--- config.mk ---
export PLATFORM = ihp-sg13g2
export DESIGN_NAME = seven_seg_reader_flat
export DESIGN_NICKNAME = d
export VERILOG_FILES = /design/src/rtl/seven_seg_reader_if.sv /design/src/rtl/seven_seg_reader.sv /design/src/flat_wrapper.sv
export SDC_FILE = /design/constraint.sdc
export NUM_CORES = 1
export LEC_CHECK = 0
export BUFFER_PORTS_ARGS = -buffer_cell sg13g2_buf_2
export CAP_MARGIN = 0
export CELL_PAD_IN_SITES_DETAIL_PLACEMENT = 1
export CELL_PAD_IN_SITES_GLOBAL_PLACEMENT = 1
export CORE_MARGIN = 20
export CORE_UTILIZATION = 52
export DETAILED_ROUTE_END_ITERATION = 10
export GPL_ROUTABILITY_DRIVEN = 0
export GPL_TIMING_DRIVEN = 1
export PLACE_DENSITY_LB_ADDON = 0.12
export SYNTH_ARGS = -nofsm -noshare
export SYNTH_HDL_FRONTEND = slang
export SYNTH_SLANG_ARGS = --single-unit
--- constraint.sdc ---
create_clock -name clk -period 4.9 [get_ports clk]
set_clock_uncertainty 0.2 [all_clocks]
set_input_delay 0 -clock clk [delete_from_list [all_inputs] [get_ports clk]]
set_output_delay 0 -clock clk [all_outputs]
set_load 0.01 [all_outputs]
--- src/rtl/seven_seg_reader_if.sv ---
// Bundle between a scanned seven-segment display bus and the frame reader.
// The slave side is the reader. The master side drives the display pins and the consumer ready.
interface seven_seg_reader_if #(
    parameter int NDIG = 4
);
    logic [6:0]        seg_n;
    logic [NDIG-1:0]   dig_en;
    logic              out_ready;
    logic              out_valid;
    logic [4*NDIG-1:0] out_value;
    logic [NDIG-1:0]   out_err;
    logic              overrun;

    modport master (
        output seg_n, dig_en, out_ready,
        input  out_valid, out_value, out_err, overrun
    );

    modport slave (
        input  seg_n, dig_en, out_ready,
        output out_valid, out_value, out_err, overrun
    );
endinterface

--- src/rtl/seven_seg_reader.sv ---
// Recovers hex nibbles from a multiplexed active-low seven-segment bus.
// Each complete scan of all digits is offered as one word on a valid/ready output.
module seven_seg_reader #(
    parameter int NDIG          = 4,
    parameter int STABLE_CYCLES = 4
) (
    input  logic              clk,
    input  logic              rst,
    seven_seg_reader_if.slave bus
);
    localparam int CW = $clog2(STABLE_CYCLES + 1);
    localparam int IW = (NDIG > 1) ? $clog2(NDIG) : 1;
    localparam logic [CW-1:0] CNT_TOP = CW'(STABLE_CYCLES);
    localparam logic [CW-1:0] CNT_ONE = CW'(1);

    logic [6:0]        s_seg, p_seg;
    logic [NDIG-1:0]   s_dig, p_dig;
    logic [CW-1:0]     cnt, cnt_next;
    logic              armed, armed_next;
    logic [NDIG-1:0]   mask, mask_next;
    logic [4*NDIG-1:0] sh_val, sh_val_next;
    logic [NDIG-1:0]   sh_err, sh_err_next;
    logic [4*NDIG-1:0] val_r, val_next;
    logic [NDIG-1:0]   err_r, err_next;
    logic              valid_r, valid_next;
    logic              ovr_r, ovr_next;

    logic              dig_ok;
    logic              changed;
    logic              capture;
    logic              complete;
    logic              out_free;
    logic [IW-1:0]     dig_idx;
    logic [3:0]        dec_nib;
    logic              dec_err;

    // Patterns are g..a, active-low; anything outside the table decodes to 0 with err set.
    function automatic logic [4:0] decode(input logic [6:0] seg);
        logic [4:0] r;
        case (seg)
            7'b1000000: r = 5'h00;
            7'b1111001: r = 5'h01;
            7'b0100100: r = 5'h02;
            7'b0110000: r = 5'h03;
            7'b0011001: r = 5'h04;
            7'b0010010: r = 5'h05;
            7'b0000010: r = 5'h06;
            7'b1011000: r = 5'h07;
            7'b0000000: r = 5'h08;
            7'b0010000: r = 5'h09;
            7'b0001000: r = 5'h0A;
            7'b0000011: r = 5'h0B;
            7'b1000110: r = 5'h0C;
            7'b0100001: r = 5'h0D;
            7'b0000110: r = 5'h0E;
            7'b0001110: r = 5'h0F;
            default:    r = 5'h10;
        endcase
        return r;
    endfunction

    always_comb begin
        dig_ok  = (s_dig != '0) && ((s_dig & (s_dig - 1'b1)) == '0);
        changed = ({s_seg, s_dig} != {p_seg, p_dig});
        dig_idx = '0;
        for (int k = 0; k < NDIG; k++) begin
            if (s_dig[k]) dig_idx = IW'(k);
        end
        {dec_err, dec_nib} = decode(s_seg);
    end

    // Stability counter saturates at the top; armed allows a single capture per dwell.
    always_comb begin
        cnt_next   = cnt;
        armed_next = armed;
        capture    = 1'b0;
        if (!dig_ok) begin
            cnt_next   = '0;
            armed_next = 1'b0;
        end else if (changed) begin
            cnt_next   = CNT_ONE;
            armed_next = 1'b1;
        end else if (cnt != CNT_TOP) begin
            cnt_next = cnt + CNT_ONE;
        end
        if (dig_ok && armed_next && (cnt_next == CNT_TOP)) begin
            capture    = 1'b1;
            armed_next = 1'b0;
        end
    end

    always_comb begin
        sh_val_next = sh_val;
        sh_err_next = sh_err;
        mask_next   = mask;
        val_next    = val_r;
        err_next    = err_r;
        valid_next  = valid_r && !bus.out_ready;
        ovr_next    = 1'b0;
        out_free    = !valid_r || bus.out_ready;

        if (capture) begin
            sh_val_next[4*dig_idx +: 4] = dec_nib;
            sh_err_next[dig_idx]        = dec_err;
            mask_next[dig_idx]          = 1'b1;
        end
        complete = capture && (&mask_next);

        // A completed frame either replaces the output word or is dropped whole.
        if (complete) begin
            mask_next = '0;
            if (out_free) begin
                val_next   = sh_val_next;
                err_next   = sh_err_next;
                valid_next = 1'b1;
            end else begin
                ovr_next = 1'b1;
            end
        end
    end

    always_ff @(posedge clk or posedge rst) begin
        if (rst) begin
            s_seg   <= '0;
            s_dig   <= '0;
            p_seg   <= '0;
            p_dig   <= '0;
            cnt     <= '0;
            armed   <= 1'b0;
            mask    <= '0;
            sh_val  <= '0;
            sh_err  <= '0;
            val_r   <= '0;
            err_r   <= '0;
            valid_r <= 1'b0;
            ovr_r   <= 1'b0;
        end else begin
            s_seg   <= bus.seg_n;
            s_dig   <= bus.dig_en;
            p_seg   <= s_seg;
            p_dig   <= s_dig;
            cnt     <= cnt_next;
            armed   <= armed_next;
            mask    <= mask_next;
            sh_val  <= sh_val_next;
            sh_err  <= sh_err_next;
            val_r   <= val_next;
            err_r   <= err_next;
            valid_r <= valid_next;
            ovr_r   <= ovr_next;
        end
    end

    assign bus.out_valid = valid_r;
    assign bus.out_value = val_r;
    assign bus.out_err   = err_r;
    assign bus.overrun   = ovr_r;
endmodule

--- src/flat_wrapper.sv ---
// flat-port wrapper written by rule: the top's interface ports become plain ports
module seven_seg_reader_flat 
#(
    parameter int NDIG          = 4,
    parameter int STABLE_CYCLES = 4
)
  (clk, rst, bus_seg_n, bus_dig_en, bus_out_ready, bus_out_valid, bus_out_value, bus_out_err, bus_overrun);
  seven_seg_reader_if #(.NDIG(NDIG)) bus_i ();
  input  logic clk;
  input  logic rst;
  input wire logic [$bits(bus_i.seg_n)-1:0] bus_seg_n;
  input wire logic [$bits(bus_i.dig_en)-1:0] bus_dig_en;
  input wire logic [$bits(bus_i.out_ready)-1:0] bus_out_ready;
  output wire logic [$bits(bus_i.out_valid)-1:0] bus_out_valid;
  output wire logic [$bits(bus_i.out_value)-1:0] bus_out_value;
  output wire logic [$bits(bus_i.out_err)-1:0] bus_out_err;
  output wire logic [$bits(bus_i.overrun)-1:0] bus_overrun;
  assign bus_i.seg_n = bus_seg_n;
  assign bus_i.dig_en = bus_dig_en;
  assign bus_i.out_ready = bus_out_ready;
  assign bus_out_valid = bus_i.out_valid;
  assign bus_out_value = bus_i.out_value;
  assign bus_out_err = bus_i.out_err;
  assign bus_overrun = bus_i.overrun;
  seven_seg_reader #(.NDIG(NDIG), .STABLE_CYCLES(STABLE_CYCLES)) u_core (.clk(clk), .rst(rst), .bus(bus_i));
endmodule
==> results.tsv, run 1 <==
metric	value	unit
outcome	finished with violations	
violated checks	fanout limit	
Metal3 GRT Util	10.7	%
Power Density	180	nW/um^2
wire length per cell	28.0	um
final net count	397	
Die Wd	147	um
Final setup viols	0	
Critical Path Source Type	register	
detailed-placement wirelength estimate	7.36	mm
global-route wire length before repair	17.4	mm
1st-pass router iterations	4	
most instantiated library cell after synthesis	dfrbpq_1	
Slew headroom	83.5	%
final WL	10.9	mm
# Taps	0	
Initial Util	54.5	%
CP Data Required Time	4.92	ns
die area	21500	sq um
layout cell share with drive strength beyond 1	16.2	%
Max Root-Sink Buffers	2	
post-synthesis xor/xnor area fraction	3.93	%
endpoint type of the worst setup path	register	
share of the yosys chip area belonging to registers	59.8	%
synth-to-layout area growth	19.4	%
hold depth	0	
pin count of the biggest net entering global routing	17	
CP endpoint	u_core.bus.out_value[13]	
# DRC	0	
DRT iter0 DRCs	110	
initial antenna violation count	0	
simple-gate share of the synthesized area	14.7	%
Synth top cells by count	dfrbpq_1 (72), inv_1 (38), mux2_1 (23), nand2_1 (18), o21ai_1 (18)	
Setup CP Type	register to register	
peak supply drop	1400	uV
Sinks on Clock Net	72	
RSZ-0062 raised after global routing	no	
fmax	0.505	GHz
# rows	27	
leading area contributor after synthesis	dfrbpq_1	
Compound-Gate Fraction of Synth Area	5.32	%
post-layout util	65.1	%
Post-Synthesis Cells	294	
vias in the first global route	2599	
hold crit path type	register to register	
htree depth	4	
placed cell area	6220	sq um
final hold vios	0	
Slowest cell on crit path	nand3_1	
largest family of logic cells by synthesized area	simple AND/OR/NAND/NOR gates	
Pleak	0.245	uW
Vias	2385	
CP Data Arrival Time	2.00	ns
aggregate global routing overflow	0	
CORE AREA	10800	sq um
Final Cycle Share	40.4	%
post-synthesis net count	308	
GRT Metal4 Usage	0.107	%
min cycle time layout	1.98	ns
IO buf count	35	
worst-path cell chain	xnor2_1 -> nand4_1 -> nor4_2 -> nand3_1 -> mux2_1 -> mux2_2	
worst-case reg-to-reg path depth	6	
synth unique cells	33	
top-area cell type share of the netlist area	59.8	%
Metal2 Resource Use GR	19.2	%
total CTS buffers	17	
Die H	147	um
Max-Cap Viols	0	
Crit Path Max Fanout	8	
slack of the worst reg-to-reg path	2.92	ns
worst slew pin tran	0.413	ns
Clock Latency Late Sink	0.33	ns
root buffer cell	buf_4	
setup TNS	0	ns
netlist area before placement	5900	sq um
reg2reg start	u_core.s_seg[3]	
via-per-instance ratio	6.13	
Avg Synthesized Cell Area	20.1	sq um
reg-to-reg endpoint	u_core.bus.out_value[13]	
post-CTS setup repair buffer count	0	
crit path launch	u_core.s_seg[3]	
total track usage	7.23	%
CTS tree	done	
#FFs+latches synth	72	
Top FF cell, synth	dfrbpq_1	
CP max stage delay	0.42	ns
Max Slew Vio Count	0	
post-synthesis mux area share	9.44	%
gr busiest metal	Metal2	
Ports	36	
DRT antenna net count	0	
max-fanout violation count	1	
Reg clk slew, reported paths	0.03	ns
Diodes inserted	0	
post-route cell area	7050	sq um
Syn. warnings	1	
top post-synthesis cells by area	dfrbpq_1 (60%), mux2_1 (7.1%), xnor2_1 (3.7%)	
routing by layer:
metal | routed length (um) | vias up
Metal2 | 6160 | 1116
Metal4 | 243 | 0
Metal5 | 0 | -
Metal1 | - | 1230
Metal3 | 4480 | 39
flip-flops by register name, summed over array words and instances (netlist names):
name,flops
u_core.armed,1
u_core.bus.out_err,4
u_core.bus.out_valid,1
u_core.bus.out_value,16
u_core.bus.overrun,1
u_core.cnt,3
u_core.mask,4
u_core.p_dig,4
u_core.p_seg,7
u_core.s_dig,4
u_core.s_seg,7
u_core.sh_err,4
u_core.sh_val,16
kinds of logic after synthesis:
kind of cell,after synthesis
flip-flops,72
AO/OA/AOI/OAI,32
buffers and inverters,54
AND/OR/NAND/NOR,90
XOR/XNOR,16
multiplexers,30
power by group:
part	internal, uW	switching [uW]	total, uW
registers	798	6.36	805
clock network	251	161	412
logic	25.7	28.4	54.2
layout make-up:
cell class                      instances  area (sq um)
Clock inverter                          8          43.5
Timing Repair Buffer                   86           905
Fill cell                             647          3780
Sequential cell                        72          3530
Inverter                               38           207
Multi-Input combinational cell        168          1970
Clock buffer                           17           392
worst max-delay path, delay by kind of cell, from the launching register on:
| kind | cells | cell delay, ns |
|---|---|---|
| multiplexers | 2 | 0.35 |
| flip-flops | 1 | 0.27 |
| AND/OR/NAND/NOR | 3 | 0.90 |
| XOR/XNOR | 1 | 0.14 |
cell usage in the layout (no fill, tap or decap):
| cell type | instances |
|---|---|
| and2_1 | 4 |
| nand3b_1 | 3 |
| o21ai_1 | 18 |
| nor4_1 | 8 |
| mux2_2 | 7 |
| buf_4 | 1 |
| nor4_2 | 2 |
| buf_2 | 35 |
| or3_1 | 4 |
| mux2_1 | 23 |
| dlygate4sd3_1 | 24 |
| nand2b_1 | 3 |
| or2_2 | 1 |
| nand2b_2 | 1 |
| nand2_1 | 18 |
| inv_1 | 46 |
| xnor2_1 | 15 |
| nor2b_1 | 6 |
| and4_1 | 2 |
| xor2_1 | 1 |
| a22oi_1 | 2 |
| or4_1 | 1 |
| a21oi_1 | 8 |
| nand4_1 | 6 |
| nor2_1 | 13 |
| dfrbpq_1 | 72 |
| buf_8 | 16 |
| buf_1 | 27 |
| and3_1 | 2 |
| a221oi_1 | 3 |
| nor3_1 | 9 |
| a21o_1 | 1 |
| nand3_1 | 7 |
how the worst min path moves through the flow:
| stage | startpoint | to | slack [ns] |
|---|---|---|---|
| floorplan | bus_dig_en[0] | u_core.s_dig[0] | -0.17 |
| global placement | bus_seg_n[6] | u_core.s_seg[6] | -0.11 |
| detailed placement | bus_dig_en[2] | u_core.s_dig[2] | -0.11 |
| CTS | u_core.s_dig[1] | u_core.p_dig[1] | 0.04 |
| global route | u_core.s_dig[1] | u_core.p_dig[1] | 0.06 |
| finish | u_core.s_dig[1] | u_core.p_dig[1] | 0.04 |
what timing repair did:
| item | 4_1_cts | 5_1_grt |
|---|---|---|
| gates resized for setup | 0 | 0 |
| setup endpoints to repair | 0 | 0 |
| hold buffers | 24 | 0 |
| hold endpoints to repair | 27 | 0 |
per-stage QoR:
stage                     hold WS, ns  power (uW)  std cells  worst slack (ns)
after floorplan                -0.168         840        294              3.24
after global placement         -0.109         852        340              2.97
after detailed placement       -0.108         853        340              2.93
after CTS                      0.0390        1280        389              2.91
after global routing           0.0550        1310        389              2.78
final                          0.0366        1270        389              2.92
Power figures use the tool's default switching activity.
==> inputs of run 2 (changes only) <==
- CORE_UTILIZATION: 52 -> 48
- clock period: 4.9 -> 2.05 ns (I/O delays scaled with it)
==> run 2 against run 1 <==
Net effect:
- the flow still finishes with violations (fanout limit)
- total power is 140% higher
- highest routed layer unchanged
- sequential share of layout area is 0.41 points lower
- clock-buffer cell count unchanged
- combinational power grew 140%
- clock power rose by 140%
- design area increased by 0.82%
- fmax up 6.3%
- hold slack better by 0.0097 ns
- utilization shrank 4.3 points
- sequential power is 140% higher
==> results.tsv, run 2 (synthesized netlist as in run 1, its figures left out) <==
metric	value	unit
outcome	finished with violations	
violated checks	fanout limit	
peak supply drop	5800	uV
# Taps	0	
die area	22800	sq um
# DRC	0	
Final Cycle Share	90.9	%
Sinks on Clock Net	72	
setup TNS	0	ns
aggregate global routing overflow	0	
worst slew pin tran	0.320	ns
Max Root-Sink Buffers	2	
post-CTS sizing	0	
pre-CTS WS	0.217	ns
placed cell area	6280	sq um
Die H	151	um
root buffer cell	buf_4	
RSZ-0062 raised after global routing	no	
Setup CP Type	register to register	
vias in the first global route	2590	
endpoint type of the worst setup path	register	
final net count	404	
Power Density	427	nW/um^2
CP Data Arrival Time	1.87	ns
layout cell share with drive strength beyond 1	16.9	%
post-route cell area	7100	sq um
DRT Metal2 WL	6.47	mm
post-CTS setup repair buffer count	0	
Final setup viols	0	
wire length per cell	27.6	um
IO buf count	35	
Crit Path Max Fanout	6	
fmax	0.537	GHz
final WL	10.9	mm
CP Data Required Time	2.06	ns
Slew headroom	87.2	%
CTS tree	done	
total CTS buffers	17	
filler instances	703	
pin count of the biggest net entering global routing	17	
Metal3 wire length	4.38	mm
Max Slew Vio Count	0	
detailed-placement wirelength estimate	7.92	mm
Ports	36	
total track usage	7.02	%
Reg clk slew, reported paths	0.03	ns
Total Power	3040	uW
commonest non-fill, non-tap cell in the layout	dfrbpq_1	
global-route wire length before repair	17.4	mm
min cycle time layout	1.86	ns
DR WL Metal4	98	um
post-layout util	60.8	%
Vias	2371	
final hold vios	0	
DRT antenna net count	0	
hold crit path type	register to register	
CORE AREA	11700	sq um
synth-to-layout area growth	20.4	%
htree depth	4	
commonest cells after routing, fill and taps aside	dfrbpq_1 (72), inv_1 (46), buf_2 (39), buf_1 (30), dlygate4sd3_1 (24)	
Die Wd	151	um
initial antenna violation count	0	
Pleak	0.299	uW
1st-pass router iterations	4	
Max-Cap Viols	0	
Diodes inserted	0	
# rows	28	
via-per-instance ratio	5.99	
Setup WS post-layout	0.187	ns
max-fanout violation count	1	
Clock Latency Late Sink	0.33	ns
Critical Path Source Type	register	
DRT iter0 DRCs	172	
Initial Util	50.5	%
==> run 2: changes by cell type in the layout (fill, tap and decap cells not counted), sizes merged <==
cell,before,now
buf,79,86
==> run 2: what timing repair did <==
item / in CTS / in global routing
endpoints found under the setup margin: 0 / 0
endpoints found under the hold margin: 20 / 0
hold buffers: 24 / 0
==> run 2: area by class of cell <==
class	instances	area (sq um)	share of cell area [%]
Sequential cell	72	3530	49.7
Multi-Input combinational cell	168	1970	27.7
Timing Repair Buffer	93	963	13.6
Clock buffer	17	392	5.52
Inverter	38	207	2.91
Clock inverter	8	43.5	0.613
==> run 2: final timing paths <==
kind	start	slack, ns	cells after the start	endpoint
max	u_core.s_dig[1]	0.19	7	u_core.bus.out_value[2]
min	u_core.s_dig[1]	0.05	0	u_core.p_dig[1]
max reg2reg	u_core.s_dig[1]	0.19	7	u_core.bus.out_value[2]
min reg2reg	u_core.s_dig[1]	0.05	0	u_core.p_dig[1]
max in group asynchronous	rst	0.87	6	u_core.bus.overrun
min in group asynchronous	rst	0.22	3	u_core.p_seg[5]
==> run 2: metal layers <==
| layer | vias up | share of wire, % | GRT usage [%] |
|---|---|---|---|
| Metal2 | 1115 | 59 | 19.2 |
| Metal1 | 1241 | - | - |
| Metal5 | - | 0 | 0 |
| Metal4 | 0 | 0.90 | 0 |
| Metal3 | 15 | 40 | 9.98 |
==> run 2: critical path, stage by stage, from the launching register on <==
cell and delay (ns):
dfrbpq_1 0.21, buf_1 0.16, xnor2_1 0.15, nand4_1 0.18, nor4_2 0.20, and2_1 0.29, mux2_1 0.22, mux2_2 0.13
==> run 2: through the flow <==
stage / std cells / hold WS [ns]
after CTS: 396 / 0.0417
after detailed placement: 347 / -0.108
after floorplan: 294 / -0.168
after global routing: 396 / 0.0572
after global placement: 347 / -0.109
final: 396 / 0.0463
==> run 2: power breakdown <==
part           switching (uW)  internal (uW)
combinational            66.7           62.7
clock                     383            599
sequential               15.9           1910
==> inputs of run 3 (changes only) <==
- GPL_TIMING_DRIVEN: 1 -> 0
- PLACE_DENSITY: not set -> 0.9
- PLACE_DENSITY_LB_ADDON: 0.12 -> not set
==> run 3 against run 2 <==
Net effect:
- the run still ends with fanout limit unresolved
- sequential share of layout area fell by 1.1 points
- final cell count rose by 2.3%
- die area did not move
- routed wire length rose by 14%
- total power rose by 0.39%
- via count rose by 8.1%
- global-route usage rose by 0.75 points
- combinational power rose by 7%
- clock power rose by 0.5%
- design area rose by 2.3%
- non-clock buffer count rose by 9
==> results.tsv, run 3 (synthesized netlist as in run 1, its figures left out) <==
metric	value	unit
placed cell area	6370	sq um
aggregate global routing overflow	0	
post-layout util	62.2	%
total CTS buffers	17	
Max-Cap Viols	0	
CTS tree	done	
CP Data Arrival Time	1.93	ns
outcome	finished with violations	
synth-to-layout area growth	23.1	%
Diodes inserted	0	
violated checks	fanout limit	
final WL	12.4	mm
vias in the first global route	2635	
reg-to-reg endpoint	u_core.bus.out_value[15]	
wire length per cell	30.7	um
layout cell share with drive strength beyond 1	18.0	%
Ports	36	
Worst Hold Path EP	u_core.p_dig[1]	
1st-pass router iterations	4	
total track usage	7.76	%
initial antenna violation count	0	
peak supply drop	3560	uV
Vias	2562	
endpoint type of the worst setup path	register	
highest routed layer	Metal4	
DRT Metal2 WL	7.48	mm
Die Wd	151	um
fmax	0.514	GHz
worst slew pin tran	0.363	ns
CORE AREA	11700	sq um
Slew headroom	85.5	%
commonest cells after routing, fill and taps aside	dfrbpq_1 (72), inv_1 (46), buf_2 (39), buf_1 (34), dlygate4sd3_1 (24)	
root buffer cell	buf_4	
final net count	413	
Reg clk slew, reported paths	0.04	ns
Power Density	420	nW/um^2
Max Root-Sink Buffers	2	
Die H	151	um
Critical Path Source Type	register	
hold_sp	u_core.s_dig[1]	
post-route cell area	7260	sq um
final hold vios	0	
detailed-placement wirelength estimate	7.96	mm
Setup CP Type	register to register	
slack of the worst reg-to-reg path	0.11	ns
Final setup viols	0	
Max Slew Vio Count	0	
DRT antenna net count	0	
min cycle time layout	1.94	ns
IO buf count	35	
htree depth	4	
Metal3 wire length	4.66	mm
worst-case reg-to-reg path depth	10	
# rows	28	
max-fanout violation count	1	
Initial Util	50.5	%
pin count of the biggest net entering global routing	17	
hold crit path type	register to register	
DRT iter0 DRCs	154	
hold depth	0	
reg2reg start	u_core.s_dig[1]	
# Taps	0	
Final Cycle Share	94.8	%
CP Data Required Time	2.04	ns
Pleak	0.283	uW
DR WL Metal4	292	um
via-per-instance ratio	6.33	
Sinks on Clock Net	72	
commonest non-fill, non-tap cell in the layout	dfrbpq_1	
Clock Latency Late Sink	0.33	ns
filler instances	722	
# DRC	0	
Crit Path Max Fanout	8	
die area	22800	sq um
global-route wire length before repair	19.0	mm
run 3: metal layers:
metal | global-route usage [%] | vias to the layer above
Metal3 | 10.2 | 70
Metal1 | - | 1264
Metal5 | 0 | -
Metal4 | 0 | 0
Metal2 | 22.3 | 1228
run 3: timing repair:
| action | in CTS | in global routing |
|---|---|---|
| hold buffers | 24 | 0 |
| setup buffers | 2 | 4 |
| endpoints found under the hold margin | 16 | 0 |
| endpoints found under the setup margin | 11 | 10 |
| pin swaps | 2 | 5 |
| resized for setup | 0 | 2 |
run 3: worst max-delay path, stage by stage, from the launching register on:
cell and delay [ns]:
dfrbpq_1 0.18, buf_4 0.10, or3_1 0.15, a221oi_1 0.21
nand3_1 0.18, nor4_2 0.21, nand2b_2 0.11, buf_8 0.12
buf_16 0.08, buf_2 0.13, o21ai_1 0.15
run 3: how the worst max path moves through the flow:
stage,depth (start not counted),to,slack (ns),start
floorplan,1,u_core.armed,0.39,rst
global placement,2,u_core.bus.overrun,-0.07,rst
detailed placement,9,u_core.bus.out_value[1],-0.06,u_core.s_seg[0]
CTS,9,u_core.bus.out_value[15],0.07,u_core.s_dig[2]
global route,10,u_core.bus.out_value[15],-0.02,u_core.s_dig[1]
finish,10,u_core.bus.out_value[15],0.11,u_core.s_dig[1]
run 3: area by class of cell:
| class | instances | area [sq um] | area share, % |
|---|---|---|---|
| Buffer | 16 | 198 | 2.72 |
| Clock inverter | 8 | 43.5 | 0.599 |
| Sequential cell | 72 | 3530 | 48.6 |
| Clock buffer | 17 | 392 | 5.39 |
| Timing Repair Buffer | 86 | 916 | 12.6 |
| Multi-Input combinational cell | 168 | 1980 | 27.3 |
| Inverter | 38 | 207 | 2.85 |
run 3: power breakdown:
part | switching [uW] | internal, uW
clock | 388 | 599
sequential | 14.6 | 1910
combinational | 71.0 | 66.8
run 3: per-stage QoR:
stage	hold slack (ns)	power, uW	worst slack, ns	instances	setup TNS [ns]
after floorplan	-0.168	2010	0.388	294	0
after global placement	-0.109	2040	-0.0738	329	-4.37
after detailed placement	-0.109	2040	-0.0615	350	-0.265
after CTS	0.0179	3050	0.0701	401	0
after global routing	0.0251	3120	-0.0204	405	-0.0383
final	0.0117	3050	0.106	405	0
